==> config.mk <==
export PLATFORM = asap7
export DESIGN_NAME = uart_rx_ctrl
export DESIGN_NICKNAME = d
export VERILOG_FILES = /design/src/rtl/uart_rx_ctrl.sv
export SDC_FILE = /design/constraint.sdc
export NUM_CORES = 1
export LEC_CHECK = 0
export BUFFER_PORTS_ARGS = -buffer_cell BUFx2_ASAP7_75t_R
export CAP_MARGIN = 20
export CORE_MARGIN = 2
export CORE_UTILIZATION = 50
export CORNER = WC
export CTS_BUF_LIST = BUFx16f_ASAP7_75t_R
export CTS_CLUSTER_DIAMETER = 25
export CTS_CLUSTER_SIZE = 20
export DETAILED_ROUTE_END_ITERATION = 10
export PLACE_DENSITY = 0.8
export SLEW_MARGIN = 40
export SYNTH_ARGS = -nofsm -noshare
export SYNTH_HDL_FRONTEND = slang
export SYNTH_SLANG_ARGS = --single-unit
==> constraint.sdc <==
# times in ps, capacitances in fF
create_clock -name clk -period 680 [get_ports clk]
set_clock_uncertainty 5 [all_clocks]
set_input_delay 170 -clock clk [delete_from_list [all_inputs] [get_ports clk]]
set_output_delay 170 -clock clk [all_outputs]
set_load 2 [all_outputs]
==> src/rtl/uart_rx_ctrl.sv <==
// UART receive sequencing controller: line synchronizer, start-edge
// detection, mid-bit baud_tick generation, show-ahead receive FIFO on a
// valid/ready stream, and saturating overrun / framing-error counters.
module uart_rx_ctrl #(
  parameter int unsigned CLK_DIV    = 16,
  parameter int unsigned FIFO_DEPTH = 8
) (
  input  logic                          clk,
  input  logic                          rst_n,
  input  logic                          en,
  input  logic                          rxd_in,
  output logic                          rxd,
  output logic                          baud_tick,
  input  logic [7:0]                    rx_data,
  input  logic                          rx_valid,
  output logic [7:0]                    m_data,
  output logic                          m_valid,
  input  logic                          m_ready,
  output logic [$clog2(FIFO_DEPTH):0]   fifo_level,
  output logic [7:0]                    overrun_cnt,
  output logic [7:0]                    frame_err_cnt,
  input  logic                          stat_clr,
  output logic                          busy
);

  localparam int unsigned CW = $clog2(CLK_DIV);
  localparam int unsigned PW = $clog2(FIFO_DEPTH);
  localparam int unsigned LW = PW + 1;

  localparam logic [CW-1:0] HALF_LAST = CW'(CLK_DIV / 2 - 1);
  localparam logic [CW-1:0] BIT_LAST  = CW'(CLK_DIV - 1);
  localparam logic [CW-1:0] WAIT_LAST = CW'(2);
  localparam logic [LW-1:0] LVL_FULL  = LW'(FIFO_DEPTH);

  localparam logic [1:0] S_IDLE = 2'd0;
  localparam logic [1:0] S_HALF = 2'd1;
  localparam logic [1:0] S_BITS = 2'd2;
  localparam logic [1:0] S_WAIT = 2'd3;

  logic          rxd_meta;
  logic          rxd_prev;
  logic          fall;
  logic [1:0]    state;
  logic [CW-1:0] cnt;
  logic [3:0]    tick_idx;
  logic          half_done;
  logic          bit_done;
  logic          wait_done;
  logic          frame_err_evt;

  logic [7:0]    mem [FIFO_DEPTH];
  logic [PW-1:0] wr_ptr;
  logic [PW-1:0] rd_ptr;
  logic          full;
  logic          pop;
  logic          push_ok;
  logic          overrun_evt;

  // Two-flop synchronizer plus previous-value register for edge detection
  always_ff @(posedge clk) begin
    if (!rst_n) begin
      rxd_meta <= 1'b1;
      rxd      <= 1'b1;
      rxd_prev <= 1'b1;
    end else begin
      rxd_meta <= rxd_in;
      rxd      <= rxd_meta;
      rxd_prev <= rxd;
    end
  end

  assign fall          = rxd_prev & ~rxd;
  assign half_done     = (state == S_HALF) && (cnt == HALF_LAST);
  assign bit_done      = (state == S_BITS) && (cnt == BIT_LAST);
  assign wait_done     = (state == S_WAIT) && (cnt == WAIT_LAST);
  assign frame_err_evt = wait_done && !rx_valid;
  assign baud_tick     = (half_done && !rxd) || bit_done;
  assign busy          = (state != S_IDLE);

  // Frame sequencer: half-bit alignment, ten bit ticks, then byte wait window
  always_ff @(posedge clk) begin
    if (!rst_n) begin
      state    <= S_IDLE;
      cnt      <= '0;
      tick_idx <= '0;
    end else begin
      case (state)
        S_IDLE: begin
          if (en && fall) begin
            state <= S_HALF;
            cnt   <= '0;
          end
        end
        S_HALF: begin
          if (half_done) begin
            cnt <= '0;
            if (!rxd) begin
              tick_idx <= 4'd1;
              state    <= S_BITS;
            end else begin
              state <= S_IDLE;
            end
          end else begin
            cnt <= cnt + CW'(1);
          end
        end
        S_BITS: begin
          if (bit_done) begin
            cnt      <= '0;
            tick_idx <= tick_idx + 4'd1;
            if (tick_idx == 4'd9) state <= S_WAIT;
          end else begin
            cnt <= cnt + CW'(1);
          end
        end
        default: begin
          if (rx_valid || wait_done) begin
            state <= S_IDLE;
            cnt   <= '0;
          end else begin
            cnt <= cnt + CW'(1);
          end
        end
      endcase
    end
  end

  // A pop frees the head slot in the same cycle, so a push into a full FIFO
  // is accepted when a pop coincides with it.
  assign full        = (fifo_level == LVL_FULL);
  assign pop         = m_valid && m_ready;
  assign push_ok     = rx_valid && (!full || pop);
  assign overrun_evt = rx_valid && full && !pop;
  assign m_valid     = (fifo_level != '0);
  assign m_data      = m_valid ? mem[rd_ptr] : '0;

  // FIFO storage write; contents need no reset since occupancy gates m_data
  always_ff @(posedge clk) begin
    if (push_ok) mem[wr_ptr] <= rx_data;
  end

  // FIFO pointers and occupancy
  always_ff @(posedge clk) begin
    if (!rst_n) begin
      wr_ptr     <= '0;
      rd_ptr     <= '0;
      fifo_level <= '0;
    end else begin
      if (push_ok) wr_ptr <= wr_ptr + PW'(1);
      if (pop)     rd_ptr <= rd_ptr + PW'(1);
      if (push_ok && !pop)      fifo_level <= fifo_level + LW'(1);
      else if (pop && !push_ok) fifo_level <= fifo_level - LW'(1);
    end
  end

  // Saturating overrun counter; clear has priority over increment
  always_ff @(posedge clk) begin
    if (!rst_n)                                  overrun_cnt <= '0;
    else if (stat_clr)                           overrun_cnt <= '0;
    else if (overrun_evt && overrun_cnt != '1)   overrun_cnt <= overrun_cnt + 8'd1;
  end

  // Saturating framing-error counter; clear has priority over increment
  always_ff @(posedge clk) begin
    if (!rst_n)                                    frame_err_cnt <= '0;
    else if (stat_clr)                             frame_err_cnt <= '0;
    else if (frame_err_evt && frame_err_cnt != '1) frame_err_cnt <= frame_err_cnt + 8'd1;
  end

endmodule
==> impl_metrics.ini, run 1 <==
[outcome]
outcome = finished, final reports clean

[synth]
postSynth.asyncResetShare_pct = 0
yosysSeqAreaShare_pct = 40.3
synth_fp_nets = 625
synth.distinct_cells = 40
synth-seq-cells = 106
syn_avg_cell_area_sq_um = 0.126
syn_area_sq_um = 76.7
netlist_instances = 609
synthFlopType = DFFHQNx1
yosysWarnings = 1

[global_route]
grt_use_total_pct = 6.26
gr-total-overflow = 0
m3_usage_pct = 12.2
m4_usage_pct = 2.74
grt_use_m2_pct = 14.4
grt_pass1_vias = 4759
grt_max_degree = 31
grt_pass1_wl_um = 2240
top_usage_layer = M2

[cells_and_area]
final_cell_mix = DFFHQNx1, INVx1, NAND2x1
final_nets = 662
design_area_sq_um = 84.5
final_common_cell = DFFHQNx1
n_antenna_cell = 0
drive_above_1_share_pct = 32.0
syn2layout_area_growth_pct = 10.2

[cts]
h-tree-depth = 3
clk_path_buf_depth = 2
postCtsSetupRepairBufs = 0
clock_latency_ps = 67
cts_inserted_buffers = 9
cts.sink_count = 106
cts_root_buf = BUFx16f
cts_tree = done
hold_buffers = 0
ctsResizeCount = 0
clkTransAtPathRegs_ps = 18

[pwr]
p_leak_nw = 1070
power_mw = 0.500
irDropWorstVdd_v = 0.00196
power_density_nw_per_um2 = 5910

[detailed_routing]
vias = 5048
viasPerCell = 6.81
drt.antenna.violating_nets = 0
wl_per_cell_um = 1.84
dr.first_iter.drc_count = 118
wl_um = 1370
firstDrtPassIters = 4
drc = 0

[worst_hold_path]
min_path_type = reg -> reg

[sta]
tns_ps = 0
setup_violations = 0
fmax_mhz = 1570
worst_pin_slew_ps = 155
period_share_pct = 93.8
final_hold_viol_count = 0
finalMaxSlewViolations = 0
rsz0062_at_grt = no
period_needed_ps = 638
relSlewSlack_pct = 51.5

[floorplanning]
die_w_um = 16.4
initial_core_util_pct = 51.3
floorplan.rows = 45
dieArea_sq_um = 268
die_y_um = 16.4
ioPinCount = 47
core_area_sq_um = 150

[worst_setup_path]
cp.arrival_ps = 463
critPathKind = reg -> out
critical_path.max_fanout = 30
crit_path_start_kind = flop
required_ps = 505
critPathCaptureType = output port

[placement]
gp_congestion = 0.549
place_area_sq_um = 80.9
dp.final_hpwl_um = 1020
port_buffers = 46

[job]
drv_cap = 0
cells in the mapped netlist, types with 5 or more instances:
library cell	number	area, sq um
OA211x2	42	4.90
OR4x1	11	1.12
OR2x2	6	0.525
AND2x2	18	1.57
NOR2x1	54	4.72
AO21x1	49	4.29
OR3x1	26	2.27
NAND2x1	71	6.21
AND4x1	5	0.510
XNOR2x2	9	1.44
BUFx6f	7	1.02
INVx1	72	3.15
BUFx2	18	1.31
AOI21x1	5	0.583
OAI21x1	5	0.583
DFFHQNx1	106	30.9
OA21x2	33	3.37
BUFx3	14	1.22
AND3x1	23	2.01
registers in the layout, indices dropped and copies added, names as in the netlist, named ones only:
register       flops
cnt                4
fifo_level         4
frame_err_cnt      8
mem               64
overrun_cnt        8
rd_ptr             3
rxd                1
rxd_meta           1
rxd_prev           1
state              2
tick_idx           4
wr_ptr             3
critical path, cell delays in order (launching register included):
cell	delay, ps
DFFHQNx3	127
BUFx6f	64
NAND2x1	20
OA211x2	58
OR3x1	49
AND3x1	31
BUFx2	35
cell type report:
type,count,area (sq um)
multi-input combinational,386,38.5
clock inverter,6,0.379
fill,731,65.1
sequential,106,30.9
inverter,74,3.28
clock buffer,10,3.21
timing repair buffer,69,5.57
tap,90,2.62
per-layer routing:
layer | up-vias | part of all wire (%) | wire (um)
M3 | 229 | 47 | 646
M2 | 2702 | 41 | 558
M1 | 2093 | - | -
M5 | 0 | 1.9 | 26
M7 | - | 0 | 0
M6 | 0 | 0 | 0
M4 | 24 | 9.8 | 134
metrics by stage:
stage	worst slack (ps)	hold WS (ps)	cells	utilization (%)
floorplan	171	62.4	609	-
global placement	121	63.4	706	52.9
detailed placement	119	63.7	725	54.1
CTS	43.3	63.7	741	56.5
global route	30.3	65.9	741	56.5
finish	42.3	62.7	741	56.5
power by group:
| part | total, mW | internal, mW | switching, mW |
|---|---|---|---|
| Sequential | 0.211 | 0.186 | 0.0250 |
| Combinational | 0.153 | 0.0834 | 0.0689 |
| Clock | 0.135 | 0.0809 | 0.0544 |
| Total | 0.500 | 0.350 | 0.148 |
final timing paths:
| check | endpoint | start | depth (start not counted) | slack (ps) |
|---|---|---|---|---|
| hold / removal | rxd | rxd_meta | 1 | 63 |
| setup reg to reg | fifo_level[2] | fifo_level[1] | 7 | 188 |
| hold reg to reg | rxd | rxd_meta | 1 | 63 |
| setup / recovery | m_data[1] | flop | 6 | 42 |
logic make-up after synthesis:
logic type      share of synthesized area (%)
compound gates                           19.9
xor+xnor                                 2.32
fa+ha+maj                               0.266
buf+inv                                  9.53
flops                                    40.3
simple gates                             27.7
(Power assumes the default switching activity.)
==> run 2: changes to the inputs <==
--- a/config.mk
+++ b/config.mk
@@ -6,7 +6,7 @@
 export NUM_CORES = 1
 export LEC_CHECK = 0
 export BUFFER_PORTS_ARGS = -buffer_cell BUFx2_ASAP7_75t_R
-export CAP_MARGIN = 20
+export CAP_MARGIN = 10
 export CORE_MARGIN = 2
 export CORE_UTILIZATION = 50
 export CORNER = WC
@@ -14,7 +14,7 @@
 export CTS_CLUSTER_DIAMETER = 25
 export CTS_CLUSTER_SIZE = 20
 export DETAILED_ROUTE_END_ITERATION = 10
-export PLACE_DENSITY = 0.8
+export PLACE_DENSITY = 0.78
 export SLEW_MARGIN = 40
 export SYNTH_ARGS = -nofsm -noshare
 export SYNTH_HDL_FRONTEND = slang
==> impl_metrics.ini, run 2 (synthesis results as in run 1) <==
[outcome]
outcome = finished, final reports clean

[cells_and_area]
top_regs = mem: 64 flops, frame_err_cnt: 8 flops, overrun_cnt: 8 flops
top_register = mem
largest_reg_flops = 64
final_common_cell = DFFHQNx1
final_nets = 661
drive_above_1_share_pct = 31.5
syn2layout_area_growth_pct = 9.76
num-fill-cells = 710
final_cell_mix = DFFHQNx1, INVx1, NAND2x1
n_antenna_cell = 0
design_area_sq_um = 84.2

[floorplanning]
floorplan.rows = 45
die_y_um = 16.4
dieArea_sq_um = 268
core_area_sq_um = 150
initial_core_util_pct = 51.3
die_w_um = 16.4
ioPinCount = 47

[worst_setup_path]
critPathKind = reg -> out
worstReg2RegStart = fifo_level[1]
required_ps = 505
r2r_cells = 8
crit_buf_inv = 2
crit_family = flip-flops
critical_path.max_fanout = 24
cp.arrival_ps = 466
critPathMaxStageDelay_ps = 141
path_cells = BUFx6f -> NAND2x1 -> OA211x2 -> OR3x1 -> AND3x1 -> BUFx2
timing.rr.end = mem[3][5]
crit_path_start_kind = flop
r2r_setup_slack_ps = 176
crit_path_top_delay_cell = DFFHQNx3
critPathCaptureType = output port

[pwr]
power_mw = 0.493
power_density_nw_per_um2 = 5860
p_leak_nw = 1060
p_sw_share_pct = 30.2
switchingPower_mw = 0.149
clock_power_share_pct = 26.0
combPwrFrac_pct = 30.9
power.internal_mw = 0.343
seq_power_share_pct = 43.1
irDropWorstVdd_v = 0.00190

[detailed_routing]
vias = 5188
viasPerCell = 7.01
wl_um = 1410
firstDrtPassIters = 4
wl_per_cell_um = 1.91
drc = 0
drt.antenna.violating_nets = 0
dr.first_iter.drc_count = 154

[sta]
relSlewSlack_pct = 51.5
period_needed_ps = 641
worst_pin_slew_ps = 155
tns_ps = 0
setup_violations = 0
fmax_mhz = 1560
finalMaxSlewViolations = 0
final_hold_viol_count = 0
period_share_pct = 94.3
rsz0062_at_grt = no

[global_route]
gr-total-overflow = 0
grt_pass1_wl_um = 2290
grt_max_degree = 26
grt_pass1_vias = 4833
grt_use_total_pct = 6.44

[cts]
clock_latency_ps = 67
postCtsSetupRepairBufs = 0
hold_buffers = 0
ctsResizeCount = 0
cts_inserted_buffers = 9
cts_tree = done
h-tree-depth = 3
clkTransAtPathRegs_ps = 19
clk_path_buf_depth = 2
cts_root_buf = BUFx16f
cts.sink_count = 106

[worst_hold_path]
hold_end = rxd
min_path_type = reg -> reg
hold_path_startpoint = rxd_meta
hold_path_depth = 1

[placement]
port_buffers = 46
place_area_sq_um = 80.8
dp.final_hpwl_um = 1050
gp_congestion = 0.539

[job]
drv_cap = 0
-- run 2: worst register-to-register path, stage by stage (launching register included) --
cell and delay (ps):
DFFHQNx1 132, NAND3x2 58, OAI21x1 32, OR4x1 77, BUFx3 44, BUFx3 41
BUFx3 40, NAND2x1 20, OA21x2 34
-- run 2: per-layer routing --
| metal | track usage, % | wire [um] |
|---|---|---|
| M2 | 14.3 | 559 |
| M3 | 12.9 | 680 |
| M4 | 2.70 | 138 |
| M5 | 1.37 | 35 |
| M6 | 0 | 0 |
| M7 | 0 | 0 |
-- run 2: through the flow --
step / cells / hold slack, ps / util [%] / setup slack [ps]
final: 740 / 63.6 / 56.3 / 38.6
after global routing: 740 / 65.1 / 56.3 / 28.4
after CTS: 740 / 64.7 / 56.3 / 41.4
after detailed placement: 724 / 64.1 / 54.0 / 116
after global placement: 706 / 63.3 / 52.9 / 122
after floorplan: 609 / 62.4 / - / 171
-- run 2: how the worst max path moves through the flow --
stage | from | to | cells after the start
2_1_floorplan | flop | m_data[3] | 6
3_3_place_gp | flop | m_data[1] | 6
3_5_place_dp | flop | m_data[1] | 6
4_1_cts | flop | m_data[1] | 6
5_1_grt | flop | m_data[1] | 6
6_report | flop | m_data[1] | 6
-- run 2: cell type report --
cell class / count / area (sq um) / share of cell area (%)
Clock buffer: 9 / 2.89 / 3.43
Clock inverter: 7 / 0.452 / 0.537
Inverter: 74 / 3.28 / 3.90
Multi-Input combinational cell: 386 / 38.5 / 45.7
Sequential cell: 106 / 30.9 / 36.8
Tap cell: 90 / 2.62 / 3.12
Timing Repair Buffer: 68 / 5.51 / 6.55
-- run 2: power by group through the flow --
stage	sequential (mW)	clock, mW	combinational (mW)
floorplan	0.206	0	0.135
global placement	0.216	0	0.148
detailed placement	0.216	0	0.152
CTS	0.213	0.129	0.153
global route	0.214	0.133	0.161
finish	0.212	0.128	0.152
